### src/rtl/uart_boot_loader.sv
// uart_boot_loader
//   Boot-time controller between the SoC UART receiver and instruction/data RAM.
//   With sw_uart_upgrade_b low at reset it holds the CPU in reset, streams
//   RAM_SIZE bytes from the UART into RAM as little-endian words, sends an
//   8-bit checksum over UART TX, then releases the CPU. Otherwise the CPU is
//   released straight away.
// Ports
//   clk, rst            system clock, synchronous active-high reset
//   sw_uart_upgrade_b   0 = perform upgrade (sampled only in IDLE)
//   rx_valid, rx_data   one-cycle pulse per received byte
//   tx_busy             UART transmitter busy
//   tx_valid, tx_data   one-cycle checksum send request
//   ram_we, ram_addr,   word write strobe, word address, write data
//   ram_wdata
//   cpu_hold            1 = keep CPU in reset
//   done                image loaded and checksum sent (sticky)
//   err                 inter-byte timeout (sticky until rst)
module uart_boot_loader #(
  parameter int XLEN           = 32,
  parameter int RAM_SIZE       = 16'h4000,
  parameter int TIMEOUT_CYCLES = 1000000
) (
  input  logic                          clk,
  input  logic                          rst,
  input  logic                          sw_uart_upgrade_b,
  input  logic                          rx_valid,
  input  logic [7:0]                    rx_data,
  input  logic                          tx_busy,
  output logic                          tx_valid,
  output logic [7:0]                    tx_data,
  output logic                          ram_we,
  output logic [$clog2(RAM_SIZE/4)-1:0] ram_addr,
  output logic [XLEN-1:0]               ram_wdata,
  output logic                          cpu_hold,
  output logic                          done,
  output logic                          err
);

  localparam int CW = $clog2(RAM_SIZE) + 1;
  localparam int TW = $clog2(TIMEOUT_CYCLES + 1);

  typedef enum logic [2:0] {IDLE, LOAD, ACK, RUN, ERR} state_t;

  state_t          state, state_next;
  logic [CW-1:0]   byte_cnt;
  logic [TW-1:0]   idle_cnt;
  logic [23:0]     byte_buf;
  logic [7:0]      csum;
  logic            we_q;
  logic            accept;
  logic            last_byte;
  logic            timeout;
  logic            send;

  always_ff @(posedge clk) begin
    if (rst) state <= IDLE;
    else     state <= state_next;
  end

  always_comb begin
    state_next = state;
    accept     = 1'b0;
    last_byte  = 1'b0;
    timeout    = 1'b0;
    send       = 1'b0;
    case (state)
      IDLE: state_next = sw_uart_upgrade_b ? RUN : LOAD;
      LOAD: begin
        accept    = rx_valid;
        last_byte = rx_valid && (byte_cnt == CW'(RAM_SIZE - 1));
        // no timeout until the first byte has arrived
        timeout   = !rx_valid && (byte_cnt != '0) &&
                    (idle_cnt == TW'(TIMEOUT_CYCLES - 1));
        if (last_byte)    state_next = ACK;
        else if (timeout) state_next = ERR;
      end
      ACK: begin
        send = !tx_busy;
        if (send) state_next = RUN;
      end
      default: state_next = state;
    endcase
  end

  always_ff @(posedge clk) begin
    if (rst) begin
      byte_cnt  <= '0;
      idle_cnt  <= '0;
      byte_buf  <= '0;
      csum      <= '0;
      we_q      <= 1'b0;
      ram_addr  <= '0;
      ram_wdata <= '0;
      tx_valid  <= 1'b0;
      tx_data   <= '0;
      cpu_hold  <= 1'b1;
      done      <= 1'b0;
      err       <= 1'b0;
    end else begin
      we_q     <= 1'b0;
      tx_valid <= 1'b0;
      if (accept) begin
        // newest byte enters at the top, so the first byte of a word ends up in [7:0]
        byte_buf <= {rx_data, byte_buf[23:8]};
        csum     <= csum + rx_data;
        byte_cnt <= byte_cnt + 1'b1;
        idle_cnt <= '0;
        if (byte_cnt[1:0] == 2'd3) begin
          we_q      <= 1'b1;
          ram_addr  <= byte_cnt[CW-2:2];
          ram_wdata <= {rx_data, byte_buf};
        end
      end else if (state == LOAD && byte_cnt != '0) begin
        idle_cnt <= idle_cnt + 1'b1;
      end
      if (send) begin
        tx_valid <= 1'b1;
        tx_data  <= csum;
      end
      if (tx_valid) done <= 1'b1;
      if (timeout)  err  <= 1'b1;
      cpu_hold <= (state != RUN);
    end
  end

  // a write pending from the previous edge must not reach RAM during reset
  assign ram_we = we_q & ~rst;

endmodule

### config.mk
export PLATFORM = asap7
export DESIGN_NAME = uart_boot_loader
export DESIGN_NICKNAME = d
export VERILOG_FILES = /design/src/rtl/uart_boot_loader.sv
export SDC_FILE = /design/constraint.sdc
export NUM_CORES = 1
export LEC_CHECK = 0
export BUFFER_PORTS_ARGS = -buffer_cell BUFx2_ASAP7_75t_R
export CAP_MARGIN = 15
export CORE_MARGIN = 1
export CORE_UTILIZATION = 59
export CORNER = TC
export CTS_BUF_LIST = BUFx16f_ASAP7_75t_R
export DETAILED_ROUTE_END_ITERATION = 6
export PLACE_DENSITY = 0.82
export SETUP_SLACK_MARGIN = 15.0
export SLEW_MARGIN = 20
export SYNTH_ARGS = -nofsm -noshare
export SYNTH_HDL_FRONTEND = slang
export SYNTH_SLANG_ARGS = --single-unit
### constraint.sdc
# times in ps, capacitances in fF
create_clock -name clk -period 430 [get_ports clk]
set_input_delay 86 -clock clk [delete_from_list [all_inputs] [get_ports clk]]
set_output_delay 86 -clock clk [all_outputs]
set_load 5 [all_outputs]
==> results_dict.tcl, run 1 <==
set metrics [dict create \
    outcome "finished, final reports clean" \
    ys.flop_type "DFFHQNx1" \
    ys_seq_elements 127 \
    synth_area_sq_um 80.7 \
    postCtsSetupRepairBufs 0 \
    drt_iter0_markers 138 \
    fmax_mhz 2730 \
    required_ps 473 \
    fin_cells 767 \
    yosysSeqAreaShare_pct 45.9 \
    core_area_sq_um 135 \
    relSlewSlack_pct 53.1 \
    yosys.area_share.simple_pct 23.0 \
    ctsHoldBuffers 0 \
    clock_latency_ps 58 \
    synth_xor_area_share_pct 3.60 \
    num_rows 43 \
    fin_skew_ps 5.56 \
    worstPathArrival_ps 408 \
    finalPower_mw 1.05 \
    cpMostUsedCell "OR4x1" \
    endpoint_kind "register" \
    antennaDiodeCount 0 \
    synth_cell_types 31 \
    final.setup.tns_ps 0 \
    postSynthAreaPerCell_sq_um 0.132 \
    startpoint_type "register" \
    drt_wl_total_microns 1350 \
    initial_utilization_pct 59.6 \
    layout_min_cycle_time_ps 366 \
    cts_root_buf "BUFx16f" \
    die_w_microns 13.7 \
    cts_buffers 17 \
    cts-resized-gates 0 \
    dp_worst_setup_slack_ps 46.7 \
    holdPathStages 2 \
    tightest_slew_ps 150 \
    clock-sinks 127 \
    hold_class "reg2reg" \
    avgRoutedWirePerCell_microns 1.76 \
    setup_viol 0 \
    grt_max_degree 62 \
    die_h_microns 13.7 \
    die_area_sq_um 187 \
    synth.net_count 626 \
    port_buffers 69 \
    ant_nets 0 \
    cts_tree "done" \
    fin_nets 683 \
    slew_violations 0 \
    hold_violations 0 \
    route.detailed.drc 0 \
    power_density_nw_per_um2 11300 \
    synth_compound_area_share_pct 17.2 \
    criticalPathCategory "reg2reg" \
    synth_fa_ha_area_share_pct 1.48 \
    grt_use_total_pct 9.16 \
    synth_comb_area_leader "simple AND/OR/NAND/NOR gates" \
    via_per_inst 6.83 \
    overflow 0 \
    fillerInstances 674 \
    clk_pin_slew_ps 10 \
    peakVddDrop_mv 4.04 \
    p_leak_nw 92.6 \
    cp_cell_sequence "OR4x1 > OR3x1 > OR5x1 > OR4x1 > XOR2x2 > AND2x2" \
    grt_pass1_wl_microns 2280 \
    fin_ws_ps 64.2 \
    critical-path-slowest-cell "OR5x1" \
    gp_congestion 0.558 \
    min_period_over_period_pct 85.1 \
    worstRegToRegCells 6 \
    clock_path_buffers 2 \
    synth_warnings 1 \
    hpwl_microns 947 \
    crit_fanout 12 \
    maxCapViolations 0 \
    grt_pass1_vias 5153 \
    first_pass_iters 3 \
    pin_count 70 \
    synthCells 611 \
    layout-drive-gt1-share_pct 36.6 \
    ys_async_sr_fraction_pct 0 \
    final_core_util_pct 68.2 \
    cts_max_level 4 \
    rsz0062_at_grt "no" \
    crit_path_max_incr_delay_ps 88 \
    via_count 5241 \
    area_growth_syn_to_layout_pct 14.6 \
    dp.cells 735 \
]
[state kept, by name, summed over array words and instances (netlist names)]
name / flops
ram_wdata: 32
byte_buf: 24
idle_cnt: 20
byte_cnt: 15
ram_addr: 12
csum: 8
tx_data: 8
state: 3
cpu_hold: 1
done: 1
err: 1
tx_valid: 1
we_q: 1
[critical path: cells and delay by family (launching register included)]
| family | cells | cell delay [ps] |
|---|---|---|
| simple gates | 5 | 246 |
| flops | 1 | 67 |
| xor+xnor | 1 | 35 |
[layer usage]
metal	global-route usage, %	vias up	routed length [microns]
M1	-	2138	-
M2	19.8	2784	537
M3	17.6	257	651
M4	3.37	62	102
M5	4.30	0	61
M6	0	0	0
M7	0	-	0
[synth_stat cells, types with 4 or more instances]
cell type | instances | area (sq um)
OR4x1 | 14 | 1.43
OR2x2 | 7 | 0.612
OR5x1 | 5 | 0.583
NAND2x1 | 86 | 7.52
DFFHQNx1 | 127 | 37.0
MAJx2 | 6 | 0.787
AND4x1 | 6 | 0.612
INVx1 | 98 | 4.29
AOI211x1 | 5 | 0.875
OA21x2 | 8 | 0.816
OR3x1 | 21 | 1.84
AO21x1 | 4 | 0.350
AND2x2 | 25 | 2.19
OA211x2 | 77 | 8.98
OAI21x1 | 14 | 1.63
XOR2x2 | 10 | 1.60
XNOR2x2 | 7 | 1.12
NOR2x1 | 10 | 0.875
BUFx2 | 37 | 2.70
AND3x1 | 26 | 2.27
[final cells by class]
type                            count  area [sq um]  area share, %
Clock buffer                       17          5.45           5.90
Clock inverter                     15         0.860          0.931
Inverter                           98          4.30           4.65
Multi-Input combinational cell    347          36.5           39.5
Sequential cell                   127          37.0           40.1
Tap cell                           86          2.51           2.71
Timing Repair Buffer               77          5.79           6.26
[layout by cell type, fill, tap and decap left out, types with 8 or more instances in the layout]
cell type / Yosys / final
OR4x1: 14 / 14
OA211x2: 77 / 77
NAND2x1: 86 / 86
BUFx2: 37 / 69
OAI21x1: 14 / 14
INVx1: 98 / 100
AND2x2: 25 / 25
OR3x1: 21 / 21
BUFx16f: 0 / 17
XOR2x2: 10 / 10
DFFHQNx1: 127 / 127
NOR2x1: 10 / 10
OA21x2: 8 / 8
AND3x1: 26 / 26
INVx2: 0 / 11
[cells by family (layout without fill, tap and decap cells)]
| family | count (synthesis) | after routing |
|---|---|---|
| adders and majority gates | 8 | 8 |
| and+or+nand+nor | 204 | 204 |
| buffers and inverters | 137 | 207 |
| xor gates and xnor gates | 18 | 18 |
| AOI/OAI and AO/OA | 117 | 117 |
| DFF | 127 | 127 |
[stage by stage]
step	hold WS [ps]	instance area, sq um
6_report	67.9	92.4
5_1_grt	64.9	92.4
4_1_cts	66.1	92.4
3_5_place_dp	68.2	86.1
3_3_place_gp	67.1	86.1
2_1_floorplan	63.9	80.7
[final timing paths]
kind               start      endpoint  slack (ps)
max          idle_cnt[0]  idle_cnt[18]          64
min                  err           err          68
max reg2reg  idle_cnt[0]  idle_cnt[18]          64
min reg2reg          err           err          68
[power by group]
part	total (mW)	internal, mW	switching (mW)
Combinational	0.169	0.0754	0.0935
Sequential	0.443	0.411	0.0314
Clock	0.434	0.277	0.157
Total	1.05	0.764	0.282
Power figures use the tool's default switching activity.
==> run 2: changes to the inputs <==
--- a/config.mk
+++ b/config.mk
@@ -7,6 +7,7 @@
 export LEC_CHECK = 0
 export BUFFER_PORTS_ARGS = -buffer_cell BUFx2_ASAP7_75t_R
 export CAP_MARGIN = 15
+export CORE_ASPECT_RATIO = 2
 export CORE_MARGIN = 1
 export CORE_UTILIZATION = 59
 export CORNER = TC
==> run 2 against run 1 <==
- routed wire length up 7.5%
- flip-flop and latch count is the same
- sequential share of layout area down 0.62 points
- combinational power hardly changed
- non-clock buffer count is the same
- critical path type unchanged
==> results_dict.tcl, run 2 (same netlist as run 1, synthesis figures left out) <==
set metrics [dict create \
    crit_path_max_incr_delay_ps 88 \
    grt_use_total_pct 9.52 \
    core_area_sq_um 133 \
    die_w_microns 10.3 \
    postCtsSetupRepairBufs 0 \
    use_m3_pct 22.6 \
    cts-resized-gates 0 \
    fin_skew_ps 7.51 \
    fin_hold_ws_ps 62.9 \
    hold_violations 0 \
    hpwl_microns 1020 \
    holdPathStages 2 \
    ctsHoldBuffers 0 \
    grtUsagem4_pct 2.87 \
    required_ps 477 \
    p_leak_nw 93.5 \
    grt_busiest_layer "M3" \
    route.detailed.drc 0 \
    cts_root_buf "BUFx16f" \
    overflow 0 \
    critical-path-slowest-cell "OR5x1" \
    worstRegToRegCells 6 \
    setup_viol 0 \
    avgRoutedWirePerCell_microns 1.82 \
    fin_nets 683 \
    grt_use_m2_pct 16.8 \
    first_pass_iters 4 \
    reg.largest.list "ram_wdata (32), byte_buf (24), idle_cnt (20)" \
    drt_iter0_markers 196 \
    clk_pin_slew_ps 12 \
    layout_min_cycle_time_ps 363 \
    clock_latency_ps 60 \
    rsz0062_at_grt "no" \
    pin_count 70 \
    startpoint_type "register" \
    layout_commonest_cell "DFFHQNx1" \
    relSlewSlack_pct 51.8 \
    cts_max_level 4 \
    min_period_over_period_pct 84.4 \
    layout-drive-gt1-share_pct 36.8 \
    final.setup.tns_ps 0 \
    clock-sinks 127 \
    crit_fanout 12 \
    grt_pass1_wl_microns 2390 \
    fin_ws_ps 67.0 \
    ant_nets 0 \
    endpoint_kind "register" \
    area_growth_syn_to_layout_pct 16.4 \
    grt_pass1_vias 5244 \
    max_flop_register "ram_wdata" \
    die_h_microns 18.5 \
    maxCapViolations 0 \
    outcome "finished, final reports clean" \
    largest_reg_flops 32 \
    cts_buffers 17 \
    initial_utilization_pct 60.7 \
    cts_tree "done" \
    via_count 5332 \
    fmax_mhz 2750 \
    via_per_inst 6.67 \
    cp_cell_sequence "OR4x1 > OR3x1 > OR5x1 > OR4x1 > XOR2x2 > AND2x2" \
    slew_violations 0 \
    die_area_sq_um 190 \
    cpMostUsedCell "OR4x1" \
    port_buffers 69 \
    worstPathArrival_ps 410 \
    antennaDiodeCount 0 \
    clock_path_buffers 2 \
    grt_max_degree 54 \
    fillerInstances 674 \
    dp_worst_setup_slack_ps 45.4 \
    drt_wl_total_microns 1450 \
    peakVddDrop_mv 5.56 \
    hold_class "reg2reg" \
    gp_congestion 0.564 \
    layout_common_cells "127 x DFFHQNx1, 97 x INVx1, 86 x NAND2x1" \
    tightest_slew_ps 154 \
    criticalPathCategory "reg2reg" \
    num_rows 60 \
    power_density_nw_per_um2 11600 \
]
==> run 2: cell types whose count changed in the layout (fill, tap and decap cells not counted), sizes merged <==
cell  before  now
BUF       94   96
INV      113  109
==> run 2: area by class of cell <==
class	instances	area [sq um]	share of cell area (%)
flip-flops and latches	127	37.0	39.5
multi-input cells	347	36.5	38.8
clock buffers	19	6.09	6.49
repair buffers	77	5.73	6.10
inverters	98	4.30	4.58
well taps	120	3.50	3.73
clock inverters	11	0.744	0.792
==> run 2: through the flow <==
step | power, mW | cell area [sq um] | instances | util (%)
floorplan | 0.599 | 80.7 | 611 | -
global placement | 0.616 | 87.0 | 769 | 65.4
detailed placement | 0.620 | 87.0 | 769 | 65.4
CTS | 1.09 | 93.9 | 799 | 70.6
global route | 1.11 | 93.9 | 799 | 70.6
finish | 1.08 | 93.9 | 799 | 70.6
==> run 2: worst paths after layout <==
path                from            to  slack (ps)
max reg2reg  idle_cnt[0]  idle_cnt[18]          67
min reg2reg     tx_valid          done          63
max          idle_cnt[0]  idle_cnt[18]          67
min             tx_valid          done          63
==> run 2: report_power, final <==
part / switching, mW / total [mW] / internal [mW]
Clock: 0.162 / 0.471 / 0.308
Sequential: 0.0318 / 0.443 / 0.411
Combinational: 0.0959 / 0.171 / 0.0752
==> run 2: layer usage <==
metal | wire [microns] | vias to the layer above
M4 | 79 | 75
M5 | 63 | 0
M1 | - | 2136
M3 | 839 | 254
M7 | 0 | -
M2 | 472 | 2867
M6 | 0 | 0
==> run 2: worst max-delay path: cells and delay by family, from the launching register on <==
family / cells / cell delay, ps
xor+xnor: 1 / 35
flops: 1 / 67
simple gates: 5 / 248
==> run 3: changes to the inputs <==
--- a/config.mk
+++ b/config.mk
@@ -9,11 +9,11 @@
 export CAP_MARGIN = 15
 export CORE_ASPECT_RATIO = 2
 export CORE_MARGIN = 1
-export CORE_UTILIZATION = 59
+export CORE_UTILIZATION = 53
 export CORNER = TC
 export CTS_BUF_LIST = BUFx16f_ASAP7_75t_R
 export DETAILED_ROUTE_END_ITERATION = 6
-export PLACE_DENSITY = 0.82
+export PLACE_DENSITY = 0.78
 export SETUP_SLACK_MARGIN = 15.0
 export SLEW_MARGIN = 20
 export SYNTH_ARGS = -nofsm -noshare
==> constraint.sdc (replaced) <==
# times in ps, capacitances in fF
create_clock -name clk -period 295 [get_ports clk]
set_input_delay 59 -clock clk [delete_from_list [all_inputs] [get_ports clk]]
set_output_delay 59 -clock clk [all_outputs]
set_load 5 [all_outputs]
==> run 3 against run 2 <==
- the run now ends with negative setup slack unresolved
- hold slack got worse by 33 ps
- routed wire length up 3.6%
- setup slack got worse by 97 ps
- cell area increased by 7.5%
- sequential power increased by 44%
- core utilization shrank 3.4 points
- clock skew grew 1.2 ps
- critical path depth increased by 5
- count of clock-buffer cells in the layout unchanged
- flip-flop and latch count unchanged
- maximum frequency up 12%
- register-to-register slack worse by 97 ps
==> results_dict.tcl, run 3 (same netlist as run 1, synthesis figures left out) <==
set metrics [dict create \
    fin_ws_ps -30.5 \
    fin_cells 874 \
    clock_latency_ps 62 \
    max_flop_register "ram_wdata" \
    die_w_microns 10.7 \
    min_period_over_period_pct 110 \
    layout_common_cells "127 x DFFHQNx1, 97 x INVx1, 84 x NAND2x1" \
    grt_pass1_vias 5407 \
    fin_skew_ps 8.74 \
    outcome "complete, but fails checks" \
    setup_viol 13 \
    clk_pin_slew_ps 12 \
    route.detailed.drc 0 \
    layout-drive-gt1-share_pct 43.2 \
    drt_iter0_markers 165 \
    endpoint_kind "register" \
    via_per_inst 6.44 \
    dp.cells 832 \
    grt_use_total_pct 9.20 \
    avgRoutedWirePerCell_microns 1.72 \
    hold_class "in2reg" \
    clock_path_buffers 2 \
    relSlewSlack_pct 70.6 \
    maxCapViolations 0 \
    rsz0062_at_grt "yes" \
    core_area_sq_um 150 \
    via_count 5631 \
    fillerInstances 741 \
    reg.largest.list "ram_wdata (32), byte_buf (24), idle_cnt (20)" \
    dp_worst_setup_slack_ps -43.2 \
    cts_tree "done" \
    seqCellArea_sq_um 37.0 \
    overflow 0 \
    antennaDiodeCount 0 \
    die_h_microns 19.4 \
    tightest_slew_ps 93.9 \
    fin_nets 748 \
    hold_violations 0 \
    place_area_sq_um 92.6 \
    crit_fanout 2 \
    worstPathArrival_ps 369 \
    initial_utilization_pct 53.7 \
    violations "negative setup slack" \
    drt_wl_total_microns 1510 \
    port_buffers 69 \
    grt_pass1_wl_microns 2460 \
    layout_min_cycle_time_ps 326 \
    gp_congestion 0.551 \
    p_leak_nw 108 \
    finalPower_mw 1.64 \
    ctsHoldBuffers 0 \
    slew_violations 0 \
    ant_nets 0 \
    cts_max_level 4 \
    cts_buffers 17 \
    cts_root_buf "BUFx16f" \
    fin_hold_ws_ps 29.9 \
    first_pass_iters 4 \
    final.setup.tns_ps -124 \
    pin_count 70 \
    grt_max_degree 74 \
    largest_reg_flops 32 \
    finalInstanceArea_sq_um 101 \
    num_rows 64 \
    criticalPathCategory "reg2reg" \
    startpoint_type "register" \
    area_growth_syn_to_layout_pct 25.1 \
    fmax_mhz 3070 \
    multi_input_area_sq_um 36.7 \
    power_density_nw_per_um2 16300 \
    hpwl_microns 1080 \
    final_core_util_pct 67.2 \
    required_ps 338 \
    die_area_sq_um 209 \
    layout_commonest_cell "DFFHQNx1" \
    clock-sinks 127 \
    peakVddDrop_mv 8.84 \
]
run 3: cell count changes in the layout (fill, tap and decap cells not counted), moves of 2 or more:
| cell | change |
|---|---|
| BUFx3 | +59 |
| BUFx6f | +4 |
| INVx2 | -3 |
| INVx5 | +3 |
| INVx3 | +2 |
| NAND2x1 | -2 |
| NAND2x2 | +2 |
run 3: final timing paths:
path         slack [ps]  cells after the start  endpoint    start
min                  30                      2       err      rst
max reg2reg         -31                     11   csum[7]  csum[0]
min reg2reg          67                      2       err      err
max                 -31                     11   csum[7]  csum[0]
run 3: where the power goes:
group          internal, mW  switching, mW  leakage [nW]
sequential            0.599         0.0373          27.9
clock                 0.456          0.253          10.8
combinational         0.142          0.155          69.6
run 3: timing repair:
item | in CTS | in global routing
pin swaps | 24 | 19
resized for setup | 4 | 5
endpoints found under the setup margin | 20 | 65
setup buffers | 7 | 3
run 3: area by class of cell:
class,instances,share of cell area (%)
Clock inverter,13,0.997
Inverter,98,4.28
Tap cell,128,3.70
Clock buffer,19,6.04
Timing Repair Buffer,142,11.9
Sequential cell,127,36.7
Multi-Input combinational cell,347,36.4
run 3: worst max-delay path: stages (launching register included):
cell and delay (ps):
DFFHQNx1 54, INVx1 14, AND2x2 24, FAx1 20, INVx1 20, FAx1 30, INVx1 13, MAJx2 28
AO221x1 33, AND3x1 23, OR4x1 36, NAND2x1 12
run 3: routing by layer:
layer	global-route usage, %	share of wire (%)	wire, microns	vias up
M4	2.74	6.1	92	69
M5	3.16	3.3	50	0
M3	21.1	57	862	266
M6	0	0	0	0
M1	-	-	-	2270
M2	17.1	33	501	3026
M7	0	0	0	-
